<file path="src/rtl/deadlock_mon_pkg.sv">
`default_nettype none
// +--------------------------------------------------------------------------+
// | deadlock_mon_pkg : shared FSM state type and default sizing for the      |
// |                    deadlock/stall watchdog.                              |
// | Revision: 1.0                                                            |
// +--------------------------------------------------------------------------+
package deadlock_mon_pkg;

  typedef enum logic [1:0] {
    ST_IDLE    = 2'd0,
    ST_WATCH   = 2'd1,
    ST_BLOCKED = 2'd2
  } state_e;

  localparam int c_DEF_N_AXIS = 4;
  localparam int c_DEF_N_INST = 4;
  localparam int c_DEF_CNT_W  = 16;
  localparam int c_DEF_EVT_W  = 8;

endpackage
`default_nettype wire

</file>
<file path="src/rtl/stall_prio_enc.sv">
`default_nettype none
// +--------------------------------------------------------------------------+
// | stall_prio_enc : lowest-index-first priority encoder over a stall vector.|
// | Revision: 1.0                                                            |
// +--------------------------------------------------------------------------+
module stall_prio_enc #(
  parameter int W     = 8,
  parameter int IDX_W = 3
) (
  input  logic [W-1:0]     vec_i,
  output logic [IDX_W-1:0] first_o
);

  // Scan from the top down so the lowest set bit is the last writer.
  always_comb begin
    first_o = '0;
    for (int i = W - 1; i >= 0; i--) begin
      if (vec_i[i]) first_o = IDX_W'(i);
    end
  end

endmodule
`default_nettype wire

</file>
<file path="src/rtl/deadlock_stall_watchdog.sv">
`default_nettype none
// +--------------------------------------------------------------------------+
// | deadlock_stall_watchdog : declares a deadlock when a non-idle stall      |
// |                           vector persists unchanged for threshold cycles.|
// | Revision: 1.0                                                            |
// +--------------------------------------------------------------------------+
module deadlock_stall_watchdog
  import deadlock_mon_pkg::*;
#(
  parameter int  N_AXIS = c_DEF_N_AXIS,
  parameter int  N_INST = c_DEF_N_INST,
  parameter int  CNT_W  = c_DEF_CNT_W,
  parameter int  EVT_W  = c_DEF_EVT_W,
  localparam int N_TOT  = N_AXIS + N_INST,
  localparam int FC_W   = (N_TOT > 1) ? $clog2(N_TOT) : 1
) (
  input  logic              kernel_monitor_clock,
  input  logic              kernel_monitor_reset,
  input  logic [N_AXIS-1:0] axis_block_sigs,
  input  logic [N_INST-1:0] inst_block_sigs,
  input  logic [N_INST-1:0] inst_idle_sigs,
  input  logic              enable,
  input  logic [CNT_W-1:0]  threshold,
  input  logic              clear,
  output logic              block,
  output logic              block_pulse,
  output logic              block_seen,
  output logic [N_TOT-1:0]  blocked_mask,
  output logic [FC_W-1:0]   first_chan,
  output logic [EVT_W-1:0]  event_count
);

  logic [N_TOT-1:0] w_vec;
  logic             w_cand;
  logic             w_progress;
  logic             w_entry;
  logic [CNT_W-1:0] w_thr_eff;
  logic [FC_W-1:0]  w_first;

  state_e           state_q, state_d;
  logic [CNT_W-1:0] cnt_q, cnt_d;
  logic [N_TOT-1:0] snap_q, snap_d;

  logic             block_q;
  logic             block_pulse_q;
  logic             block_seen_q;
  logic [N_TOT-1:0] blocked_mask_q;
  logic [FC_W-1:0]  first_chan_q;
  logic [EVT_W-1:0] event_count_q;

  assign w_vec      = {inst_block_sigs, axis_block_sigs};
  assign w_cand     = enable & (|w_vec) & ~(&inst_idle_sigs);
  assign w_progress = (w_vec != snap_q);
  assign w_thr_eff  = (threshold == '0) ? CNT_W'(1) : threshold;

  stall_prio_enc #(
    .W     (N_TOT),
    .IDX_W (FC_W)
  ) u_prio_enc (
    .vec_i   (w_vec),
    .first_o (w_first)
  );

  always_comb begin
    state_d = state_q;
    cnt_d   = cnt_q;
    snap_d  = snap_q;
    case (state_q)
      ST_IDLE: begin
        if (w_cand) begin
          state_d = ST_WATCH;
          cnt_d   = CNT_W'(1);
          snap_d  = w_vec;
        end else begin
          cnt_d   = '0;
        end
      end
      ST_WATCH: begin
        if (!w_cand) begin
          state_d = ST_IDLE;
          cnt_d   = '0;
        end else begin
          if (w_progress) begin
            cnt_d  = CNT_W'(1);
            snap_d = w_vec;
          end else if (cnt_q != '1) begin
            cnt_d  = cnt_q + CNT_W'(1);
          end
          // Threshold is compared live, so lowering it mid-watch fires at once.
          if (cnt_d >= w_thr_eff) state_d = ST_BLOCKED;
        end
      end
      ST_BLOCKED: begin
        if (!w_cand || w_progress) begin
          state_d = ST_IDLE;
          cnt_d   = '0;
        end
      end
      default: begin
        state_d = ST_IDLE;
        cnt_d   = '0;
      end
    endcase
  end

  assign w_entry = (state_q == ST_WATCH) && (state_d == ST_BLOCKED);

  always_ff @(posedge kernel_monitor_clock or posedge kernel_monitor_reset) begin
    if (kernel_monitor_reset) begin
      state_q        <= ST_IDLE;
      cnt_q          <= '0;
      snap_q         <= '0;
      block_q        <= 1'b0;
      block_pulse_q  <= 1'b0;
      block_seen_q   <= 1'b0;
      blocked_mask_q <= '0;
      first_chan_q   <= '0;
      event_count_q  <= '0;
    end else begin
      state_q       <= state_d;
      cnt_q         <= cnt_d;
      snap_q        <= snap_d;
      block_q       <= (state_d == ST_BLOCKED);
      block_pulse_q <= w_entry;
      // An entry in the same cycle as clear counts as the first new event.
      if (w_entry) begin
        blocked_mask_q <= w_vec;
        first_chan_q   <= w_first;
        block_seen_q   <= 1'b1;
        if (clear)
          event_count_q <= EVT_W'(1);
        else if (event_count_q != '1)
          event_count_q <= event_count_q + EVT_W'(1);
      end else if (clear) begin
        block_seen_q  <= 1'b0;
        event_count_q <= '0;
      end
    end
  end

  assign block        = block_q;
  assign block_pulse  = block_pulse_q;
  assign block_seen   = block_seen_q;
  assign blocked_mask = blocked_mask_q;
  assign first_chan   = first_chan_q;
  assign event_count  = event_count_q;

endmodule
`default_nettype wire

</file>
<file path="config.mk">
export PLATFORM = ihp-sg13g2
export DESIGN_NAME = deadlock_stall_watchdog
export DESIGN_NICKNAME = d
export VERILOG_FILES = /design/src/rtl/deadlock_mon_pkg.sv /design/src/rtl/stall_prio_enc.sv /design/src/rtl/deadlock_stall_watchdog.sv
export SDC_FILE = /design/constraint.sdc
export NUM_CORES = 1
export LEC_CHECK = 0
export BUFFER_PORTS_ARGS = -buffer_cell sg13g2_buf_1
export CAP_MARGIN = 30
export CORE_AREA = 20 20 129 132
export DETAILED_ROUTE_END_ITERATION = 7
export DIE_AREA = 0 0 149 152
export PLACE_DENSITY = 0.77
export SKIP_CTS_REPAIR_TIMING = 1
export SLEW_MARGIN = 10
export SYNTH_ARGS = -nofsm -noshare
export SYNTH_HDL_FRONTEND = slang
export SYNTH_SLANG_ARGS = --single-unit
</file>
<file path="constraint.sdc">
create_clock -name kernel_monitor_clock -period 1.8 [get_ports kernel_monitor_clock]
set_input_delay 0.18 -clock kernel_monitor_clock [delete_from_list [all_inputs] [get_ports kernel_monitor_clock]]
set_output_delay 0.18 -clock kernel_monitor_clock [all_outputs]
set_load 0.01 [all_outputs]
</file>
; Yosys cells after proc, flatten, opt, wreduce, memory -nomap -nowiden
; Index checks and enable logic that the tools add are counted.
[word_totals]
register_bits = 48
inputBits = 32
output_inout_bits = 22
word_cells = 69
[classes]
addsub = 2
order_cmp = 1
n_eq_ne = 10
mux = 32
bitwise = 3
n_reduce_logical = 12
[ops]
columns = cell, count
row1 = $mux 16, 7
row2 = $mux 8, 7
row3 = $pmux 16 s3, 1
row4 = $mux 3, 8
row5 = $add 16x1->16 const B, 1
row6 = $ge 16x16->1, 1
row7 = $logic_not 16->1, 1
row8 = $ne 16x16->1 const B, 1
row9 = $pmux 8 s2, 1
row10 = $add 8x1->8 const B, 1
row11 = $mux 2, 4
row12 = $ne 2x2->1 const B, 4
row13 = $ne 8x8->1, 1
row14 = $ne 8x8->1 const B, 1
row15 = $reduce_and 4->1, 2
row16 = $reduce_or 8->1, 1
row17 = $pmux 2 s3, 1
row18 = $reduce_bool 2->1, 3
row19 = $eq 2x2->1 const B, 2
row20 = $mux 1, 3
row21 = $and 1x1->1, 2
row22 = $eq 2x1->1 const B, 1
row23 = $logic_not 2->1, 1
row24 = $reduce_and 2->1, 1
row25 = other kinds (4), 4

; Depth between registers and ports, before layout
; Gate-level depths: netlist of run 1.
[depth]
word_depth = 13
depth_mapped = 17
ltp_nobuf = 11

; By module
; Synthesis of run 1 repeated with hierarchy kept, for this count alone.
[hier_totals]
cells_unflattened = 416
area_unflattened_um2 = 6144.9
[modules_own_cells]
columns = mod, n_inst, cells_per_inst, area_each_um2, seq_area_each_um2
row1 = deadlock_stall_watchdog, 1, 402, 6008.8, 2302.5
row2 = stall_prio_enc, 1, 14, 136.1, 0.0

; Worst setup path before layout of run 1
; Ideal clock, no wire load.
[synth_path]
path_kind = reg2reg
startpoint = register cnt_q[3]
endpoint = register first_chan_q[2] (netlist: first_chan[2])
setup_ps = 122
arrival_ps = 1869
required_time_ps = 1678
slack_ps = -191
path_stages_with_launch = 17
n_path_buf = 5
period_less_slack_ps = 1991
cell_sequence = dfrbpq_1 buf_8 and4_1 buf_8 and4_1 buf_8 nand4_1 buf_4 o21ai_1 a21o_2 a22oi_1 a21o_2 nor2_2 nand2_2 buf_8 inv_8 mux2_1
[synth_between]
elab_chain_len = 11
word_cells_on_any_way = 12
cone_classes = 1 x add/sub / 1 x order compare / 2 x eq/ne / 7 x mux / 1 x reduce/logical
[synth_rtl]
columns = element, line_no
row1 = start: declaration, deadlock_stall_watchdog.sv:41  ; logic [CNT_W-1:0] cnt_q, cnt_d;
row2 = start signal: assignment, deadlock_stall_watchdog.sv:121  ; cnt_q <= cnt_d;
row3 = $add 16x1->16 or $ne 16x16->1 (tied branches), "deadlock_stall_watchdog.sv:87, deadlock_stall_watchdog.sv:86"
row4 = $mux 16 *, deadlock_stall_watchdog.sv:86  ; end else if (cnt_q != '1) begin
row5 = $mux 16 *, deadlock_stall_watchdog.sv:83  ; if (w_progress) begin
row6 = $mux 16 *, deadlock_stall_watchdog.sv:79  ; if (!w_cand) begin
row7 = $mux 16 *, deadlock_stall_watchdog.sv:68  ; case (state_q)
row8 = $ge 16x16->1 *, deadlock_stall_watchdog.sv:90  ; if (cnt_d >= w_thr_eff) state_d = ST_BLOCKED;
row9 = $mux 2 *, deadlock_stall_watchdog.sv:90
row10 = $mux 2 *, deadlock_stall_watchdog.sv:79
row11 = $pmux 2 s3 *, deadlock_stall_watchdog.sv:68
row12 = $eq 2x2->1 *, deadlock_stall_watchdog.sv:106  ; assign w_entry = (state_q == ST_WATCH) && (state_d == ST_BLOCKED);
row13 = $logic_and 1x1->1 *, deadlock_stall_watchdog.sv:106
row14 = net w_entry, deadlock_stall_watchdog.sv:36  ; logic w_entry;
row15 = end signal: assignment, deadlock_stall_watchdog.sv:128  ; first_chan_q <= w_first;
row16 = end: declaration, deadlock_stall_watchdog.sv:48  ; logic [FC_W-1:0] first_chan_q;
; Mark *: on every way through the listed nets, which the timed path passes. The rest lies on a longest branch. The select of a mux whose other input is x is not followed.
; A chain may end at the register's enable or synchronous reset.

; Final worst setup path of run 1
[layout_path]
startpoint = register snap_q[7]
endpoint = register blocked_mask_q[6] (netlist: blocked_mask[6])
[layout_between]
elab_chain_len = 10
word_cells_on_any_way = 12
cone_classes = 1 x order compare / 2 x eq/ne / 7 x mux / 2 x reduce/logical
[layout_rtl]
columns = element, line_no
row1 = start: declaration, deadlock_stall_watchdog.sv:42  ; logic [N_TOT-1:0] snap_q, snap_d;
row2 = start signal: assignment, deadlock_stall_watchdog.sv:122  ; snap_q <= snap_d;
row3 = $ne 8x8->1 *, deadlock_stall_watchdog.sv:53  ; assign w_progress = (w_vec != snap_q);
row4 = $mux 16, deadlock_stall_watchdog.sv:83
row5 = $mux 16, deadlock_stall_watchdog.sv:79
row6 = $mux 16, deadlock_stall_watchdog.sv:68
row7 = $ge 16x16->1, deadlock_stall_watchdog.sv:90
row8 = $mux 2, deadlock_stall_watchdog.sv:90
row9 = $mux 2, deadlock_stall_watchdog.sv:79
row10 = $pmux 2 s3 *, deadlock_stall_watchdog.sv:68
row11 = $eq 2x2->1 *, deadlock_stall_watchdog.sv:106
row12 = $logic_and 1x1->1 *, deadlock_stall_watchdog.sv:106
row13 = end signal: assignment, deadlock_stall_watchdog.sv:127  ; blocked_mask_q <= w_vec;
row14 = end: declaration, deadlock_stall_watchdog.sv:47  ; logic [N_TOT-1:0] blocked_mask_q;
; Every way passes the cells marked *; elsewhere a longest branch is shown, timed or not. The select of a mux whose other input is x is not followed.

==> results of run 1 <==
report_power, final:
part           internal, uW  total (uW)  switching, uW
registers              1430        1440           9.39
clock network           185         400            214
logic                  67.4         157           89.2
total                  1680        2000            313
critical path: stages, from the launching register on:
cell and delay [ps]:
sg13g2_dfrbpq_2 190, sg13g2_xnor2_1 110, sg13g2_nand4_1 200, sg13g2_nor2_2 150, sg13g2_buf_8 120, sg13g2_buf_1 90, sg13g2_nand4_1 110, sg13g2_nand4_1 110
sg13g2_o21ai_1 100, sg13g2_a21o_2 180, sg13g2_nor2_2 90, sg13g2_nand2_2 80, sg13g2_buf_2 90, sg13g2_buf_8 80, sg13g2_mux2_1 130
cell type report:
class	count	area (um2)
fill	590	4050
clock inverter	1	5.44
sequential	47	2310
timing repair buffer	193	1580
inverter	29	171
clock buffer	9	131
multi-input combinational	309	3240
state kept, by name, indices dropped and copies added, names as in the netlist, 3 cells and up:
register,count
blocked_mask,8
event_count,8
snap_q,8
first_chan,3
cnt_q,16
synth_stat cells (all sizes together), types with 4 or more instances:
library cell	count	area, um2
dfrbpq	47	2300
o21ai	46	417
buf	43	472
a21oi	33	305
inv	29	171
nand2	28	207
nand4	25	272
nor2	22	167
a22oi	18	195
mux2	18	327
a21o	15	194
and2	14	127
nor2b	14	127
nand3	13	118
nand2b	8	78.0
nor3	8	72.6
or2	8	72.6
xnor2	8	116
nor4	7	76.2
a221oi	5	72.6
and4	5	72.6
nand3b	4	50.8
cells by family after synthesis:
kind of cell,count (synthesis)
simple gates,163
mux,18
compound gates,117
xor+xnor,11
buf+inv,72
flops,47
worst max-delay path by stage:
stage	endpoint	slack, ps
final	blocked_mask[6]	-150
after global routing	blocked_mask[6]	-280
after CTS	event_count[1]	-150
after detailed placement	event_count[0]	-140
after global placement	event_count[0]	-110
after floorplan	first_chan[2]	-150
layout by cell type (no fill, tap or decap), types with 2 or more instances in the layout:
cell               n
sg13g2_buf_1     166
sg13g2_o21ai_1    46
sg13g2_dfrbpq_1   43
sg13g2_a21oi_1    30
sg13g2_inv_1      29
sg13g2_nand2_1    26
sg13g2_nand4_1    25
sg13g2_nor2_1     19
sg13g2_a22oi_1    18
sg13g2_mux2_1     18
sg13g2_buf_2      15
sg13g2_and2_1     14
sg13g2_buf_4      14
sg13g2_nand3_1    13
sg13g2_a21o_1     13
sg13g2_nor2b_1    13
sg13g2_xnor2_1     8
sg13g2_nor3_1      8
sg13g2_or2_1       7
sg13g2_nand2b_1    7
sg13g2_buf_8       7
sg13g2_nor4_1      6
sg13g2_a221oi_1    5
sg13g2_nand3b_1    4
sg13g2_dfrbpq_2    4
sg13g2_nor2_2      3
sg13g2_and4_1      3
sg13g2_or3_1       3
sg13g2_a21oi_2     3
sg13g2_xor2_1      3
sg13g2_and4_2      2
sg13g2_and3_2      2
sg13g2_nand2_2     2
sg13g2_a21o_2      2
per-layer routing:
layer / GRT usage, % / up-vias
Metal3: 12.7 / 123
Metal5: 0 / -
Metal4: 0 / 0
Metal1: - / 1864
Metal2: 19.2 / 1675
metrics by stage:
step	instance area, um2	utilization, %
6_report	7440	64.8
5_1_grt	7440	64.8
4_1_cts	7240	63.1
3_5_place_dp	7110	61.9
3_3_place_gp	7110	61.9
2_1_floorplan	6150	-
==> implementation parameters, run 1 <==
Parameter                              Value

Run status
  Run status ... finished, violations left
  Failing checks ... setup timing

Timing
  Post-Route Hold Slack ... 156 ps
  Final Max Slew Viols ... 0
  Setup repair after global routing missed its margin ... true
  Setup violation total in the final timing report ... 22
  Fmax achieved ... 0.514 GHz
  Fin crit period ... 1950 ps
  Normalized max-slew margin ... 88.8%
  Final setup skew ... 3.86 ps
  TNS Setup ... -2300 ps
  Final worst-path cycle share ... 108%
  Crit path setup slack, layout ... -145 ps
  Max-fanout violation count ... 0
  Final number of hold-violating endpoints ... 0
  Actual transition at the worst max-transition pin ... 281 ps

Place
  Last weighted congestion value of the routability-driven placer ... 0.529
  Count of port buffers added during placement ... 53
  Place WS ... -137 ps
  Post-detail-place hpwl ... 10800 um
  Placed instance count ... 570

Route
  Metal2 layer wirelength in the final routing ... 6800 um
  Routed via count ... 3662
  Wirelength per Cell ... 22.8 um
  Metal3 WL ... 6040 um
  Vias per inst ... 6.23
  DRC violation count after routing ... 0
  Uppermost layer routed ... Metal4
  Routed wire length ... 13400 um
  First-pass iteration count of the detailed router ... 4
  Drt first-iter violations ... 220
  Metal4 WL post-DR ... 564 um
  Remaining antenna violation count ... 0

Synth
  Cell area after synthesis ... 0.00615 mm2
  Count of unique library cells instantiated by Yosys ... 35
  Synthesized-area fraction occupied by xor and xnor cells ... 2.60%
  Most used flip-flop cell after synthesis ... sg13g2_dfrbpq_1
  Count of state elements after synthesis ... 47
  Synthesized Nets ... 460
  Sequential-to-total area share from yosys stat ... 37.5%
  Area fraction in compound gates after synthesis ... 19.3%
  Share of synthesized cell area in and, or, nand and nor gates ... 24.9%
  Main combinational cell family by area after synthesis ... simple AND/OR/NAND/NOR gates
  Number of warnings issued by yosys ... 1
  Mux cell area share after synthesis ... 5.31%
  Number of instances in the synthesized netlist ... 428
  Synthesized area per cell ... 14.4 um2

Worst setup path
  Crit start category ... flip-flop
  Reg2reg end ... blocked_mask[6]
  Critical Path Fanout Max ... 7
  Slack of the worst reg-to-reg path ... -150 ps
  Worst reg2reg path depth ... 14
  Worst Path Arrival ... 2050 ps
  Startpoint-to-endpoint class of the critical path ... flip-flop to flip-flop
  Worst R2R Start ... snap_q[7]
  Worst EP required ... 1910 ps
  Crit. End Element ... flip-flop
  Worst Setup SP ... snap_q[7]

Floorplanning
  Die Height ... 152 um
  DIE WIDTH ... 149 um
  Top-level I/O count ... 54
  Standard cell core area ... 0.0115 mm2
  Taps Inserted ... 0
  Area of the die ... 0.0226 mm2
  Rows ... 28
  Initial Utilization ... 53.5%

Worst hold path
  Hold endpoint ... event_count[1]
  Source of the worst hold timing path ... clear
  Worst hold path stage count ... 2
  Path type of the worst min-delay path ... primary input to flip-flop

Clock network
  Clk sink count ... 47
  CTS tree ... done
  Clock tree root driver cell ... sg13g2_buf_4
  Clock latency of the later-clocked register in the worst-skew pair ... 230 ps
  Total number of H-tree levels ... 3
  Clock Path Buffers ... 2
  Cts bufs inserted ... 9
  Register clock-pin slew on the reported worst setup and hold paths ... 40 ps

Cells and area
  Final-stage net count ... 621
  Final Non-Filler Cells ... 588
  Diodes inserted ... 0
  Fraction of final layout cells sized beyond drive strength 1 ... 10.0%
  Layout Area Growth over Synthesis ... 21.0%

Global route
  Maximum number of pins on one net before global-route repair ... 9
  Antenna violations before repair ... 0
  Total routing usage reported by global routing ... 7.83%
  Remaining global-route overflow ... 0
  First-pass GRT wire length ... 20900 um
  Vias in the first global route ... 3481

Power and ir drop
  Power density over cell area ... 269 mW/mm2
  Worst VDD drop ... 6.97 mV
  Power, Total ... 2000 uW
  Leak ... 0.294 uW

Flow run
  Number of maximum-capacitance violations ... 0
Power figures use the tool's default switching activity.
==> inputs of run 2 (changes only) <==
==> constraint.sdc (replaced) <==
create_clock -name kernel_monitor_clock -period 1.8 [get_ports kernel_monitor_clock]
set_input_delay 0.36 -clock kernel_monitor_clock [delete_from_list [all_inputs] [get_ports kernel_monitor_clock]]
set_output_delay 0.36 -clock kernel_monitor_clock [all_outputs]
set_load 0.01 [all_outputs]
==> implementation parameters, run 2 (synthesis gave the netlist of run 1 again) <==
Parameter                              Value

Timing
  Crit path setup slack, layout ... -196 ps (-51.1 ps)
  Final number of hold-violating endpoints ... 0 (unchanged)
  Setup repair after global routing missed its margin ... true
  Fmax achieved ... 0.501 GHz (-2.6%)
  Fin crit period ... 2000 ps (+51.1 ps)
  Final setup skew ... 8.20 ps (+4.35 ps)
  Normalized max-slew margin ... 87.8% (-0.94 points)
  Setup violation total in the final timing report ... 23 (+4.5%)
  Max-fanout violation count ... 0 (unchanged)
  Actual transition at the worst max-transition pin ... 305 ps (+23.7 ps)
  Final worst-path cycle share ... 111% (+2.8 points)
  Final Max Slew Viols ... 0 (unchanged)

Run status
  Run status ... finished, violations left
  Failing checks ... setup timing

Power and ir drop
  Power, Total ... 2020 uW (+1.2%)
  Power density over cell area ... 267 mW/mm2 (-0.69%)
  Worst VDD drop ... 2.80 mV (-60%)
  Leak ... 0.278 uW (-5.6%)

Worst setup path
  Critical Path Fanout Max ... 6 (-1)
  Worst EP required ... 1880 ps (-30 ps)
  Slack of the worst reg-to-reg path ... -200 ps (-50 ps)
  Startpoint-to-endpoint class of the critical path ... flip-flop to flip-flop
  Crit start category ... flip-flop
  Worst Path Arrival ... 2080 ps (+30 ps)
  Crit. End Element ... flip-flop

Flow run
  Number of maximum-capacitance violations ... 0 (unchanged)

Floorplanning
  Rows ... 28 (unchanged)
  Die Height ... 152 um (unchanged)
  Initial Utilization ... 53.5% (unchanged)
  DIE WIDTH ... 149 um (unchanged)
  Standard cell core area ... 0.0115 mm2 (unchanged)
  Area of the die ... 0.0226 mm2 (unchanged)
  Taps Inserted ... 0 (unchanged)
  Top-level I/O count ... 54 (unchanged)

Global route
  Antenna violations before repair ... 0 (unchanged)
  First-pass GRT wire length ... 22400 um (+7.5%)
  Remaining global-route overflow ... 0 (unchanged)
  Total routing usage reported by global routing ... 8.54% (+0.71 points)
  Maximum number of pins on one net before global-route repair ... 9 (unchanged)
  Vias in the first global route ... 3580 (+2.8%)

Clock network
  Register clock-pin slew on the reported worst setup and hold paths ... 50 ps (about the same)
  Clock Path Buffers ... 2 (unchanged)
  Clock tree root driver cell ... sg13g2_buf_4
  Total number of H-tree levels ... 3 (unchanged)
  Clock latency of the later-clocked register in the worst-skew pair ... 240 ps (about the same)
  Clk sink count ... 47 (unchanged)
  Cts bufs inserted ... 9 (unchanged)
  CTS tree ... done

Cells and area
  Commonest non-fill, non-tap cells in the layout ... sg13g2_buf_1, sg13g2_o21ai_1, sg13g2_dfrbpq_1, sg13g2_a21oi_1, sg13g2_inv_1
  Fraction of final layout cells sized beyond drive strength 1 ... 9.30% (-0.73 points)
  Diodes inserted ... 0 (unchanged)
  Register containing the most flip-flops in the final layout ... cnt_q
  Final-stage net count ... 635 (+2.3%)
  Layout Area Growth over Synthesis ... 23.3%
  Flip-flop count of the largest register, all copies and words added ... 16 (unchanged)
  Commonest non-fill, non-tap cell in the layout ... sg13g2_buf_1
  Fillcell total ... 618 (+4.7%)

Route
  Metal3 WL ... 6210 um (+2.8%)
  Vias per inst ... 6.15 (-1.2%)
  Wirelength per Cell ... 23.8 um (+4.4%)
  Remaining antenna violation count ... 0 (unchanged)
  Drt first-iter violations ... 313 (+42%)
  Routed via count ... 3704 (+1.1%)
  DRC violation count after routing ... 0 (unchanged)
  Routed wire length ... 14300 um (+6.9%)
  First-pass iteration count of the detailed router ... 5 (+1)
  Metal2 layer wirelength in the final routing ... 7410 um (+9.0%)
  Metal4 WL post-DR ... 708 um (+26%)

Place
  Place WS ... -375 ps (-238 ps)
  Post-detail-place hpwl ... 11300 um (+4.9%)
  Last weighted congestion value of the routability-driven placer ... 0.538 (+1.7%)
  Count of port buffers added during placement ... 53 (unchanged)

Worst hold path
  Path type of the worst min-delay path ... primary input to flip-flop
==> run 2: cell types whose count changed in the layout (fill, tap and decap cells not counted), sizes merged <==
cell,before,now
buf,202,216
==> run 2: routing by layer <==
layer	GRT usage, %	part of all wire [%]	vias to the layer above
Metal3	13.4	43	137
Metal5	0	0.0070	-
Metal2	21.6	52	1671
Metal4	0.0199	4.9	2
Metal1	-	-	1894
==> run 2: area by class of cell <==
| class | count | area, um2 | area share [%] |
|---|---|---|---|
| flip-flops and latches | 47 | 2310 | 30.5 |
| repair buffers | 207 | 1730 | 22.9 |
| multi-input cells | 309 | 3230 | 42.6 |
| clock inverters | 1 | 5.44 | 0.0718 |
| inverters | 29 | 171 | 2.25 |
| clock buffers | 9 | 131 | 1.72 |
==> run 2: worst paths after layout <==
check,cells past startpoint,to,start
max,12,event_count[6],cnt_q[3]
min,2,event_count[1],clear
max reg2reg,12,event_count[6],cnt_q[3]
min reg2reg,2,event_count[4],event_count[4]
max in group asynchronous,4,blocked_mask[2],kernel_monitor_reset
min in group asynchronous,2,block_seen,kernel_monitor_reset
==> run 2: report_power, final <==
part	switching [uW]	internal, uW
clock	236	186
combinational	89.9	71.3
sequential	10.5	1430
total	337	1690
==> run 2: critical path: stages (launching register included) <==
cell and delay (ps):
sg13g2_dfrbpq_2 200, sg13g2_and4_2 230, sg13g2_and4_2 260, sg13g2_nand4_1 130, sg13g2_buf_4 120, sg13g2_o21ai_1 100, sg13g2_a21o_2 130, sg13g2_a22oi_1 80
sg13g2_a21o_2 150, sg13g2_nor2_2 80, sg13g2_buf_2 110, sg13g2_nand4_1 100, sg13g2_a221oi_1 180
==> run 2: through the flow <==
step / area, um2 / utilization, % / instances / setup TNS (ps) / hold slack, ps
final: 7580 / 66.0 / 602 / -3110 / 307
after global routing: 7580 / 66.0 / 602 / -5940 / 305
after floorplan: 6290 / - / 428 / -1750 / 271
after CTS: 7330 / 63.8 / 582 / -4840 / 303
after detailed placement: 7190 / 62.7 / 572 / -6950 / 294
after global placement: 7190 / 62.7 / 572 / -5940 / 295
